--- config.mk ---
export PLATFORM = asap7
export DESIGN_NAME = lifo_reader
export DESIGN_NICKNAME = d
export VERILOG_FILES = /design/src/rtl/lifo_pkg.sv /design/src/rtl/lifo_skid_buf.sv /design/src/rtl/lifo_reader.sv
export SDC_FILE = /design/constraint.sdc
export NUM_CORES = 1
export LEC_CHECK = 0
export BUFFER_PORTS_ARGS = -buffer_cell BUFx4_ASAP7_75t_R
export CORE_ASPECT_RATIO = 0.5
export CORE_MARGIN = 0.5
export CORE_UTILIZATION = 45
export CORNER = TC
export CTS_BUF_LIST = BUFx16f_ASAP7_75t_R
export CTS_CLUSTER_SIZE = 40
export DETAILED_ROUTE_END_ITERATION = 7
export PLACE_DENSITY_LB_ADDON = 0.05
export SYNTH_ARGS = -nofsm -noshare
export SYNTH_HDL_FRONTEND = slang
export SYNTH_HIERARCHICAL = 1
export SYNTH_MINIMUM_KEEP_SIZE = 0
export SYNTH_SLANG_ARGS = --single-unit
export TNS_END_PERCENT = 50
--- constraint.sdc ---
# times in ps, capacitances in fF
create_clock -name clk -period 740 [get_ports clk]
set_input_delay 148 -clock clk [delete_from_list [all_inputs] [get_ports clk]]
set_output_delay 148 -clock clk [all_outputs]
set_load 0.5 [all_outputs]
--- src/rtl/lifo_pkg.sv ---
// lifo_pkg: shared FSM state encoding and constants for the LIFO burst reader
package lifo_pkg;
    typedef enum logic [1:0] {IDLE, POP, FLUSH, DONE} state_t;
    localparam int DATA_W_DEF = 4;
    localparam logic POP_CODE = 1'b1;
endpackage

--- src/rtl/lifo_skid_buf.sv ---
// lifo_skid_buf: 2-entry valid/ready buffer that passes the incoming word straight through when empty
module lifo_skid_buf #(
    parameter int W = 4
) (
    input  logic         clk,
    input  logic         rst_i,
    input  logic         in_valid_i,
    output logic         in_ready_o,
    input  logic [W-1:0] in_data_i,
    output logic         out_valid_o,
    input  logic         out_ready_i,
    output logic [W-1:0] out_data_o,
    output logic [1:0]   count_o
);
    logic [W-1:0] head_q, head_d, tail_q, tail_d;
    logic [1:0]   cnt_q, cnt_d;
    logic         push, pop;

    assign in_ready_o  = cnt_q != 2'd2;
    assign out_valid_o = (cnt_q != 2'd0) || in_valid_i;
    assign out_data_o  = (cnt_q != 2'd0) ? head_q : (in_valid_i ? in_data_i : '0);
    assign count_o     = cnt_q;
    assign push        = in_valid_i && in_ready_o;
    assign pop         = out_valid_o && out_ready_i;

    // head refills from the input or the tail; a word pushed into an empty buffer and taken at once is never stored
    always_comb begin
        cnt_d  = cnt_q + {1'b0, push} - {1'b0, pop};
        head_d = (push && (cnt_q == 2'd0 ? !pop : pop)) ? in_data_i :
                 (pop && cnt_q == 2'd2) ? tail_q : head_q;
        tail_d = (push && cnt_q == 2'd1 && !pop) ? in_data_i : tail_q;
    end

    // buffer storage and occupancy
    always_ff @(posedge clk) begin
        if (rst_i) begin
            cnt_q  <= 2'd0;
            head_q <= '0;
            tail_q <= '0;
        end else begin
            cnt_q  <= cnt_d;
            head_q <= head_d;
            tail_q <= tail_d;
        end
    end
endmodule

--- src/rtl/lifo_reader.sv ---
// lifo_reader: drains a LIFO stack in bursts into a valid/ready stream; LIFO_READER_PARITY_EN adds out_par
module lifo_reader
    import lifo_pkg::*;
#(
    parameter int DATA_W      = DATA_W_DEF,
    parameter int MAX_BURST_W = 4
) (
    input  logic                   clk,
    input  logic                   Rst,
    input  logic                   start,
    input  logic [MAX_BURST_W-1:0] burst_len,
    output logic                   lifo_EN,
    output logic                   lifo_RW,
    input  logic [DATA_W-1:0]      lifo_dataOut,
    input  logic                   lifo_EMPTY,
    output logic [DATA_W-1:0]      out_data,
    output logic                   out_valid,
    input  logic                   out_ready,
`ifdef LIFO_READER_PARITY_EN
    output logic                   out_par,
`endif
    output logic                   busy,
    output logic                   done,
    output logic                   underflow
);
`ifdef LIFO_READER_PARITY_EN
    localparam int BW = DATA_W + 1;
`else
    localparam int BW = DATA_W;
`endif
    state_t                 state_q, state_d;
    logic [MAX_BURST_W-1:0] rem_q, rem_d;
    logic                   drain_q, drain_d, inflight_q, underflow_q, underflow_d, issue;
    logic                   buf_in_ready;
    logic [1:0]             buf_cnt;
    logic [2:0]             occ;
    logic [BW-1:0]          buf_in, buf_out;

    assign occ = {1'b0, buf_cnt} + {2'b0, inflight_q};
`ifdef LIFO_READER_PARITY_EN
    assign buf_in  = {^lifo_dataOut, lifo_dataOut};
    assign out_par = buf_out[DATA_W];
`else
    assign buf_in  = lifo_dataOut;
`endif
    assign out_data  = buf_out[DATA_W-1:0];
    assign lifo_EN   = issue;
    assign lifo_RW   = issue ? POP_CODE : ~POP_CODE;
    assign busy      = (state_q == POP) || (state_q == FLUSH);
    assign done      = state_q == DONE;
    assign underflow = underflow_q;

    lifo_skid_buf #(.W(BW)) u_buf (
        .clk         (clk),
        .rst_i       (Rst),
        .in_valid_i  (inflight_q),
        .in_ready_o  (buf_in_ready),
        .in_data_i   (buf_in),
        .out_valid_o (out_valid),
        .out_ready_i (out_ready),
        .out_data_o  (buf_out),
        .count_o     (buf_cnt)
    );

    // next state, pop issue and remaining-count; pops stop while two words are already owed to the sink
    always_comb begin
        state_d     = state_q;
        rem_d       = rem_q;
        drain_d     = drain_q;
        underflow_d = underflow_q;
        issue       = 1'b0;
        case (state_q)
            IDLE: if (start) begin
                state_d     = POP;
                rem_d       = burst_len;
                drain_d     = burst_len == '0;
                underflow_d = lifo_EMPTY;
            end
            POP: begin
                issue = !Rst && !lifo_EMPTY && buf_in_ready && (drain_q || rem_q != '0) && occ < 3'd2;
                rem_d = (issue && !drain_q) ? rem_q - MAX_BURST_W'(1) : rem_q;
                if ((!drain_q && rem_d == '0) || (lifo_EMPTY && !issue)) state_d = FLUSH;
            end
            FLUSH: if (!inflight_q && buf_cnt == 2'd0) state_d = DONE;
            DONE: state_d = IDLE;
            default: state_d = IDLE;
        endcase
    end

    // FSM state, burst bookkeeping, in-flight pop flag and sticky underflow
    always_ff @(posedge clk) begin
        if (Rst) begin
            state_q     <= IDLE;
            rem_q       <= '0;
            drain_q     <= 1'b0;
            inflight_q  <= 1'b0;
            underflow_q <= 1'b0;
        end else begin
            state_q     <= state_d;
            rem_q       <= rem_d;
            drain_q     <= drain_d;
            inflight_q  <= issue;
            underflow_q <= underflow_d;
        end
    end
endmodule

==> results_dict.tcl, run 1 <==
set metrics [dict create \
    outcome "finished, final reports clean" \
    reg2reg_from "u_buf/count_o[0]" \
    routability_congestion_estimate_from_global_placement 0.496 \
    dp_worst_slack_ps 298 \
    max_cap_violations 0 \
    wl_um 339 \
    worst_setup_hold_path_clk_slew_ps 10 \
    detail_route.drc_violations 0 \
    tightestPinTransition_ps 118 \
    io-pin-count 23 \
    area_growth_pct 19.3 \
    cts-root-buf "BUFx16f_ASAP7_75t_R" \
    slew-limit-headroom_pct 63.0 \
    cts_hold_buffers 0 \
    slowest_stage "DFFHQNx1_ASAP7_75t_R" \
    fmaxAchievable_ghz 2.21 \
    overall_die_area_um2 54.2 \
    layout-drive-gt1-share_pct 45.2 \
    worst_slack_ps 288 \
    first_pass_grt_wire_length_um 559 \
    final_nets 182 \
    post_cts.resized_instances 0 \
    vias_per_cell 6.94 \
    tritoncts.num_buffers 3 \
    crit_family "simple AND/OR/NAND/NOR gates" \
    average_wire_length_per_cell_after_detail_routing_um 1.70 \
    initialDrtViolationCount 41 \
    cts_htree_levels 1 \
    die_height_um 5.46 \
    yosys.cell_types.count 27 \
    syn-instance-count 150 \
    regArea_um2 5.54 \
    final_period_minus_worst_setup_slack_ps 452 \
    start_util_pct 46.8 \
    port_buffers 22 \
    ys_warn_count 33 \
    cts_buffer_depth 2 \
    worst_path_largest_cell_delay_ps 95 \
    critPathLaunchType "flop" \
    timing.critical_path.buf_inv 2 \
    report.final.hold_viol_count 0 \
    postRouteAntennaNets 0 \
    tritoncts "built" \
    setup.worst_path.class "flop to primary output" \
    p_per_area_nw_per_um2 7130 \
    postCtsSetupBuffers 0 \
    ir_drop_mv 1.66 \
    grt_setup_unrepaired "false" \
    path_max_fanout 15 \
    grt_max_degree 16 \
    post_synth.cell_area_avg_um2 0.119 \
    crit_path_cell_trace "NAND2x1 -> INVx1 -> OR4x1 -> NOR2x1 -> OA211x2 -> BUFx4" \
    multi_input_comb_area_um2 10.6 \
    fillers 214 \
    finalSetupViolCount 0 \
    worst_skew_pair.late_latency_ps 36 \
    fin_tns_setup_ps 0 \
    post-route-period-util_pct 61.1 \
    critical_path_arrival_ps 304 \
    synth_seq_cells 19 \
    clock_sinks 19 \
    dpl.hpwl_um 255 \
    number_of_standard_cell_rows_in_the_floorplan 16 \
    synth_top_cells_by_area "DFFHQNx1_ASAP7_75t_R (31%), OA211x2_ASAP7_75t_R (9.1%), AO21x1_ASAP7_75t_R (5.9%)" \
    timing.critical_path.from "u_buf/count_o[0]" \
    syn-num-nets 163 \
    timing.final.max_slew_violations 0 \
    post_synth_instance_area_um2 17.9 \
    yosys.area.top_type_share_pct 30.9 \
    crit_required_ps 592 \
    fin_worst_skew_ps 1.33 \
    timing.hold.worst.class "flop to flop" \
    p_leak_nw 21.5 \
    die_x_um 9.92 \
    vias 1387 \
    antenna_cells 0 \
    sequential_fraction_of_the_synthesis_area_pct 30.9 \
    detail_route.first_pass.iterations 3 \
    synth_top_cell_by_area "DFFHQNx1_ASAP7_75t_R" \
    core_um2 38.3 \
    hold_path_startpoint "u_buf/head_q[3]" \
    groute.usage.overall_pct 8.35 \
    grt_pass1_vias 1288 \
    timing.critical_path.to_type "primary output" \
    globalRoute.totalOverflow 0 \
]
-- sequential cells by signal, summed over array words and instances, names as in the netlist --
signal and flops:
u_buf/tail_q 4, inflight_q 1, drain_q 1, u_buf/count_o 2, rem_q 4, u_buf/head_q 4
underflow 1, state_q 2
-- Yosys cell counts --
cell	n
DFFHQNx1_ASAP7_75t_R	19
AND3x1_ASAP7_75t_R	4
OR3x1_ASAP7_75t_R	8
AND4x1_ASAP7_75t_R	2
OA211x2_ASAP7_75t_R	14
INVx1_ASAP7_75t_R	18
OAI21x1_ASAP7_75t_R	2
AOI21x1_ASAP7_75t_R	7
XNOR2x2_ASAP7_75t_R	1
AND2x2_ASAP7_75t_R	9
OR2x2_ASAP7_75t_R	3
OR4x1_ASAP7_75t_R	5
INVx8_ASAP7_75t_R	1
BUFx3_ASAP7_75t_R	1
BUFx6f_ASAP7_75t_R	2
BUFx2_ASAP7_75t_R	5
NAND3x1_ASAP7_75t_R	1
NOR2x1_ASAP7_75t_R	2
INVx2_ASAP7_75t_R	1
AND4x2_ASAP7_75t_R	8
OAI22x1_ASAP7_75t_R	1
XOR2x2_ASAP7_75t_R	1
AO22x2_ASAP7_75t_R	4
AO21x1_ASAP7_75t_R	12
AND3x2_ASAP7_75t_R	1
NAND2x1_ASAP7_75t_R	11
OA21x2_ASAP7_75t_R	7
-- layout make-up --
class                   instances  share of cell area (%)
clock inverters                 1                   0.273
well taps                      32                    4.37
inverters                      20                    4.64
repair buffers                 22                    10.5
multi-input cells             103                    49.8
clock buffers                   3                    4.50
flip-flops and latches         19                    25.9
-- worst register-to-register path, stage by stage, from the launching register on --
cell	delay, ps
DFFHQNx1_ASAP7_75t_R	95
NAND2x1_ASAP7_75t_R	43
INVx1_ASAP7_75t_R	13
OR4x1_ASAP7_75t_R	46
OR4x1_ASAP7_75t_R	53
OR3x1_ASAP7_75t_R	38
OA211x2_ASAP7_75t_R	33
OA21x2_ASAP7_75t_R	24
-- per-layer routing --
metal / wire, um / part of all wire, % / track usage, % / vias to the layer above
M1: - / - / - / 567
M2: 145 / 43 / 19.0 / 753
M3: 167 / 49 / 17.1 / 53
M4: 20 / 5.9 / 2.70 / 14
M5: 6 / 1.8 / 1.63 / 0
M6: 0 / 0 / 0 / 0
M7: 0 / 0 / 0 / -
-- worst paths after layout --
path | end | slack (ps) | depth (start not counted)
min reg2reg | u_buf/head_q[3] | 73 | 2
max reg2reg | rem_q[2] | 391 | 7
min | u_buf/head_q[3] | 73 | 2
max | lifo_RW | 288 | 6
-- kinds of logic (layout without fill, tap and decap cells) --
logic type	count (synthesis)	count (layout)	synth area share [%]
xor+xnor	2	2	1.79
simple gates	54	54	28.7
buf+inv	28	46	9.68
flops	19	19	30.9
compound gates	47	47	28.9
-- stage by stage --
stage / cells / util [%] / hold WS [ps] / instance area (um2) / power (W)
floorplan: 150 / - / 70.9 / 17.9 / 0.000100
global placement: 196 / 53.2 / 72.6 / 20.4 / 0.000112
detailed placement: 196 / 53.2 / 73.1 / 20.4 / 0.000112
CTS: 200 / 55.9 / 73.3 / 21.4 / 0.000153
global route: 200 / 55.9 / 75.6 / 21.4 / 0.000158
finish: 200 / 55.9 / 72.8 / 21.4 / 0.000152
-- cell usage in the layout, fill, tap and decap left out --
cell type / Yosys / final
AND3x2_ASAP7_75t_R: 1 / 1
AND4x2_ASAP7_75t_R: 8 / 8
AND4x1_ASAP7_75t_R: 2 / 2
XOR2x2_ASAP7_75t_R: 1 / 1
NAND3x1_ASAP7_75t_R: 1 / 1
OR2x2_ASAP7_75t_R: 3 / 3
INVx1_ASAP7_75t_R: 18 / 18
DFFHQNx1_ASAP7_75t_R: 19 / 19
BUFx16f_ASAP7_75t_R: 0 / 3
OR3x1_ASAP7_75t_R: 8 / 8
OR4x1_ASAP7_75t_R: 5 / 5
NAND2x1_ASAP7_75t_R: 11 / 11
AND3x1_ASAP7_75t_R: 4 / 4
INVx2_ASAP7_75t_R: 1 / 2
XNOR2x2_ASAP7_75t_R: 1 / 1
OAI22x1_ASAP7_75t_R: 1 / 1
AOI21x1_ASAP7_75t_R: 7 / 7
INVx8_ASAP7_75t_R: 1 / 1
OA21x2_ASAP7_75t_R: 7 / 7
BUFx4_ASAP7_75t_R: 0 / 22
OA211x2_ASAP7_75t_R: 14 / 14
OAI21x1_ASAP7_75t_R: 2 / 2
NOR2x1_ASAP7_75t_R: 2 / 2
AND2x2_ASAP7_75t_R: 9 / 9
AO21x1_ASAP7_75t_R: 12 / 12
AO22x2_ASAP7_75t_R: 4 / 4
-- power by group --
| group | total, W | internal [W] | switching [W] |
|---|---|---|---|
| registers | 0.0000517 | 0.0000419 | 0.00000984 |
| clock network | 0.0000411 | 0.0000284 | 0.0000127 |
| logic | 0.0000597 | 0.0000341 | 0.0000256 |
| total | 0.000152 | 0.000104 | 0.0000481 |
Note: power is estimated with default switching activity, not from simulation.
==> run 2: changes to the inputs <==
==> constraint.sdc (replaced) <==
# times in ps, capacitances in fF
create_clock -name clk -period 409 [get_ports clk]
set_input_delay 81.8 -clock clk [delete_from_list [all_inputs] [get_ports clk]]
set_output_delay 81.8 -clock clk [all_outputs]
set_load 0.5 [all_outputs]
==> run 2 against run 1 <==
Against the previous run: worst setup slack got worse by 260 ps; total power rose by 82%; sequential cell count unchanged; combinational power is 94% higher; critical path depth grew 1; routed wire length is 0.29% higher; sequential share of layout area down 0.21 points; critical path type unchanged.
==> results_dict.tcl, run 2 (synthesized netlist as in run 1, its figures left out) <==
set metrics [dict create \
    outcome "finished, final reports clean" \
    cts-root-buf "BUFx16f_ASAP7_75t_R" \
    final_nets 184 \
    timing.critical_path.buf_inv 3 \
    crit_family "flip-flops" \
    post_cts.resized_instances 0 \
    fmaxAchievable_ghz 2.64 \
    finalSetupViolCount 0 \
    worst_setup_hold_path_clk_slew_ps 10 \
    ir_drop_mv 3.81 \
    slowest_stage "DFFHQNx1_ASAP7_75t_R" \
    crit_required_ps 327 \
    average_wire_length_per_cell_after_detail_routing_um 1.68 \
    path_max_fanout 11 \
    worst_skew_pair.late_latency_ps 37 \
    timing.critical_path.to_type "primary output" \
    cts_buffer_depth 2 \
    hold_end "rem_q[1]" \
    critPathLaunchType "flop" \
    globalRoute.totalOverflow 0 \
    worstReg2RegEnd "rem_q[2]" \
    die_x_um 9.92 \
    grt_max_degree 12 \
    report.final.hold_viol_count 0 \
    setup.worst_path.class "flop to primary output" \
    postRouteAntennaNets 0 \
    timing.hold.worst.class "primary input to flop" \
    fillers 223 \
    groute.usage.overall_pct 8.44 \
    detail_route.first_pass.iterations 3 \
    final_period_minus_worst_setup_slack_ps 379 \
    tightestPinTransition_ps 96.4 \
    p_leak_nw 21.9 \
    detail_route.drc_violations 0 \
    timing.final.max_slew_violations 0 \
    regToRegSetupSlack_ps 70 \
    top_regs "rem_q (4), u_buf/head_q (4), u_buf/tail_q (4)" \
    wl_um 340 \
    postCtsSetupBuffers 0 \
    total_power_w 0.000278 \
    layout-drive-gt1-share_pct 45.9 \
    area_growth_pct 20.3 \
    overall_die_area_um2 54.2 \
    multi_input_comb_area_um2 10.6 \
    grt_pass1_vias 1330 \
    first_pass_grt_wire_length_um 570 \
    port_buffers 22 \
    reg2reg_from "u_buf/count_o[1]" \
    tritoncts.num_buffers 3 \
    initialDrtViolationCount 27 \
    tritoncts "built" \
    die_height_um 5.46 \
    post-route-period-util_pct 92.8 \
    final_cell_mix "BUFx4_ASAP7_75t_R (22), DFFHQNx1_ASAP7_75t_R (19), INVx1_ASAP7_75t_R (18), OA211x2_ASAP7_75t_R (14), AO21x1_ASAP7_75t_R (12)" \
    start_util_pct 46.8 \
    mostFrequentLayoutCell "BUFx4_ASAP7_75t_R" \
    worst_hold_slack_ps 66.5 \
    routability_congestion_estimate_from_global_placement 0.512 \
    max_cap_violations 0 \
    r2r_cells 8 \
    io-pin-count 23 \
    clock_sinks 19 \
    p_per_area_nw_per_um2 12900 \
    hold_depth 2 \
    hold_path_startpoint "Rst" \
    crit_path_cell_trace "INVx8 -> NAND2x1 -> INVx1 -> OR4x1 -> NOR2x1 -> OA211x2 -> BUFx4" \
    dpl.hpwl_um 258 \
    vias_per_cell 6.91 \
    grt_setup_unrepaired "false" \
    cts_hold_buffers 0 \
    critical_path_arrival_ps 298 \
    vias 1395 \
    fin_worst_skew_ps 1.76 \
    antenna_cells 0 \
    number_of_standard_cell_rows_in_the_floorplan 16 \
    worst_path_largest_cell_delay_ps 90 \
    slew-limit-headroom_pct 69.9 \
    cts_htree_levels 1 \
    core_um2 38.3 \
    regArea_um2 5.54 \
    fin_tns_setup_ps 0 \
]
## run 2: changes by cell type in the layout (fill, tap and decap cells not counted), sizes merged
| cell | change |
|---|---|
| BUF | +2 |
## run 2: metal layers
| metal | up-vias | track usage (%) | part of all wire [%] | wire length [um] |
|---|---|---|---|---|
| M1 | 571 | - | - | - |
| M2 | 745 | 19.9 | 44 | 150 |
| M3 | 65 | 16.8 | 48 | 163 |
| M4 | 14 | 2.85 | 6.2 | 21 |
| M5 | 0 | 1.29 | 1.2 | 4 |
| M6 | 0 | 0 | 0 | 0 |
| M7 | - | 0 | 0 | 0 |
## run 2: worst max path at each step
stage                                 from          to  slack, ps  cells after the start
after floorplan           u_buf/count_o[0]  state_q[0]         80                      8
after global placement    u_buf/count_o[1]  state_q[0]         72                      8
after detailed placement  u_buf/count_o[1]  state_q[0]         69                      8
after CTS                 u_buf/count_o[1]     lifo_EN         31                      7
after global routing      u_buf/count_o[1]     lifo_RW         20                      7
final                     u_buf/count_o[1]     lifo_EN         30                      7
## run 2: area by class of cell
| type | count | area share (%) |
|---|---|---|
| Clock buffer | 3 | 4.47 |
| Clock inverter | 1 | 0.271 |
| Inverter | 20 | 4.60 |
| Multi-Input combinational cell | 103 | 49.4 |
| Sequential cell | 19 | 25.7 |
| Tap cell | 32 | 4.33 |
| Timing Repair Buffer | 24 | 11.2 |
## run 2: worst register-to-register path, stage by stage, from the launching register on
cell	delay, ps
DFFHQNx1_ASAP7_75t_R	90
INVx8_ASAP7_75t_R	20
NAND2x1_ASAP7_75t_R	22
INVx1_ASAP7_75t_R	11
OR4x1_ASAP7_75t_R	46
OR4x1_ASAP7_75t_R	53
OR3x1_ASAP7_75t_R	37
OA211x2_ASAP7_75t_R	33
OA21x2_ASAP7_75t_R	24
## run 2: through the flow
stage / area (um2) / std cells / setup WS [ps] / util [%]
after floorplan: 17.9 / 150 / 79.5 / -
after global placement: 20.5 / 198 / 71.8 / 53.7
after detailed placement: 20.5 / 198 / 69.4 / 53.7
after CTS: 21.5 / 202 / 30.7 / 56.3
after global routing: 21.5 / 202 / 19.8 / 56.3
final: 21.5 / 202 / 29.5 / 56.3
## run 2: power by group
group,internal (W),switching [W],leakage (nW)
Combinational,0.0000635,0.0000520,16.1
Sequential,0.0000757,0.0000121,4.22
Clock,0.0000514,0.0000230,1.59
==> run 3: changes to the inputs <==
--- a/config.mk
+++ b/config.mk
@@ -5,7 +5,6 @@
 export SDC_FILE = /design/constraint.sdc
 export NUM_CORES = 1
 export LEC_CHECK = 0
-export BUFFER_PORTS_ARGS = -buffer_cell BUFx4_ASAP7_75t_R
 export CORE_ASPECT_RATIO = 0.5
 export CORE_MARGIN = 0.5
 export CORE_UTILIZATION = 45
@@ -13,6 +12,7 @@
 export CTS_BUF_LIST = BUFx16f_ASAP7_75t_R
 export CTS_CLUSTER_SIZE = 40
 export DETAILED_ROUTE_END_ITERATION = 7
+export DONT_BUFFER_PORTS = 1
 export PLACE_DENSITY_LB_ADDON = 0.05
 export SYNTH_ARGS = -nofsm -noshare
 export SYNTH_HDL_FRONTEND = slang
==> run 3 against run 2 <==
Against the previous run: worst setup slack improved by 23 ps; total power decreased by 5.9%; die area did not move; largest power group unchanged; via count fell by 5.3%.
==> results_dict.tcl, run 3 (synthesized netlist as in run 1, its figures left out) <==
set metrics [dict create \
    grt_setup_unrepaired "false" \
    grt_max_degree 14 \
    tritoncts "built" \
    grt_m2_usage_pct 17.8 \
    post-route-period-util_pct 87.1 \
    initialDrtViolationCount 28 \
    dpl.hpwl_um 257 \
    clock_sinks 19 \
    overall_die_area_um2 54.2 \
    p_per_area_nw_per_um2 13600 \
    layout-drive-gt1-share_pct 37.4 \
    tritoncts.num_buffers 3 \
    cts_hold_buffers 0 \
    detailroute.wirelength.m4_um 32 \
    io-pin-count 23 \
    average_wire_length_per_cell_after_detail_routing_um 1.92 \
    final_nets 161 \
    detail_route.first_pass.iterations 2 \
    top_regs "rem_q (4), u_buf/head_q (4), u_buf/tail_q (4)" \
    crit_required_ps 327 \
    port_buffers 0 \
    fin_worst_skew_ps 1.58 \
    worst_skew_pair.late_latency_ps 36 \
    detail_route.drc_violations 0 \
    timing.hold.worst.class "primary input to flop" \
    antenna_cells 0 \
    globalRoute.busiestLayer "M2" \
    timing.critical_path.to_type "primary output" \
    fin_tns_setup_ps 0 \
    critPathLaunchType "flop" \
    cts_buffer_depth 2 \
    crit_path_cell_trace "INVx8 -> NAND2x1 -> INVx1 -> OR4x1 -> NOR2x1 -> OA211x2" \
    tightestPinTransition_ps 100 \
    wl_um 344 \
    setup.worst_path.class "flop to primary output" \
    die_height_um 5.46 \
    mostFrequentLayoutCell "DFFHQNx1_ASAP7_75t_R" \
    grt_pass1_vias 1218 \
    routability_congestion_estimate_from_global_placement 0.522 \
    finalSetupViolCount 0 \
    path_max_fanout 11 \
    worst_path_largest_cell_delay_ps 91 \
    start_util_pct 46.8 \
    final_core_util_pct 50.2 \
    final_cell_mix "DFFHQNx1_ASAP7_75t_R (19), INVx1_ASAP7_75t_R (18), OA211x2_ASAP7_75t_R (14), AO21x1_ASAP7_75t_R (12), NAND2x1_ASAP7_75t_R (11)" \
    vias 1321 \
    report.final.hold_viol_count 0 \
    critical_path_arrival_ps 274 \
    post_cts.resized_instances 0 \
    m3WireLength_um 155 \
    die_x_um 9.92 \
    timing.final.max_slew_violations 0 \
    groute.layer.m3.usage_pct 16.3 \
    first_pass_grt_wire_length_um 547 \
    ir_drop_mv 3.64 \
    m2_length_um 146 \
    final_period_minus_worst_setup_slack_ps 356 \
    postRouteAntennaNets 0 \
    grt.m4_usage_pct 4.05 \
    max_cap_violations 0 \
    globalRoute.totalOverflow 0 \
    p_leak_nw 18.2 \
    worst_setup_hold_path_clk_slew_ps 11 \
    number_of_standard_cell_rows_in_the_floorplan 16 \
    vias_per_cell 7.38 \
    outcome "finished, final reports clean" \
    cts_htree_levels 1 \
    cts-root-buf "BUFx16f_ASAP7_75t_R" \
    fmaxAchievable_ghz 2.81 \
    slowest_stage "DFFHQNx1_ASAP7_75t_R" \
    area_growth_pct 7.24 \
    slew-limit-headroom_pct 68.6 \
    groute.usage.overall_pct 8.30 \
    core_um2 38.3 \
    postCtsSetupBuffers 0 \
]
-- run 3: power by group --
group	internal, W	switching (W)
Sequential	0.0000758	0.0000175
Clock	0.0000514	0.0000233
Combinational	0.0000501	0.0000433
-- run 3: final cells by class --
type | count | area (um2)
clock buffers | 3 | 0.962
clock inverters | 1 | 0.0583
fillers | 196 | 19.0
inverters | 20 | 0.991
multi-input cells | 103 | 10.6
flip-flops and latches | 19 | 5.54
well taps | 32 | 0.933
repair buffers | 1 | 0.0875
-- run 3: path summary, 6_finish.rpt --
kind / from / to / slack (ps) / cells past startpoint
min: Rst / rem_q[1] / 37 / 1
max: u_buf/count_o[1] / lifo_EN / 53 / 6
max reg2reg: u_buf/count_o[1] / rem_q[2] / 69 / 8
min reg2reg: u_buf/head_q[3] / u_buf/head_q[3] / 73 / 2
-- run 3: worst max-delay path, delay by kind of cell (launching register included) --
kind	cells	cell delay, ps
buffers and inverters	2	31
AO/OA/AOI/OAI	1	30
flip-flops	1	91
AND/OR/NAND/NOR	3	84
-- run 3: through the flow --
| step | power (W) | instances | setup slack (ps) | cell area (um2) | hold WS [ps] |
|---|---|---|---|---|---|
| after floorplan | 0.000182 | 150 | 79.5 | 17.9 | 70.9 |
| after CTS | 0.000262 | 179 | 53.3 | 19.2 | 37.8 |
| after detailed placement | 0.000188 | 175 | 68.1 | 18.2 | 72.9 |
| after global placement | 0.000188 | 175 | 70.4 | 18.2 | 72.4 |
| after global routing | 0.000269 | 179 | 41.2 | 19.2 | 37.3 |
| final | 0.000261 | 179 | 52.9 | 19.2 | 37.1 |
-- run 3: routing by layer --
layer  part of all wire, %  vias to the layer above
M7                       0                        -
M6                       0                        0
M5                     2.6                        0
M4                     9.3                       17
M3                      45                       67
M2                      42                      712
M1                       -                      525
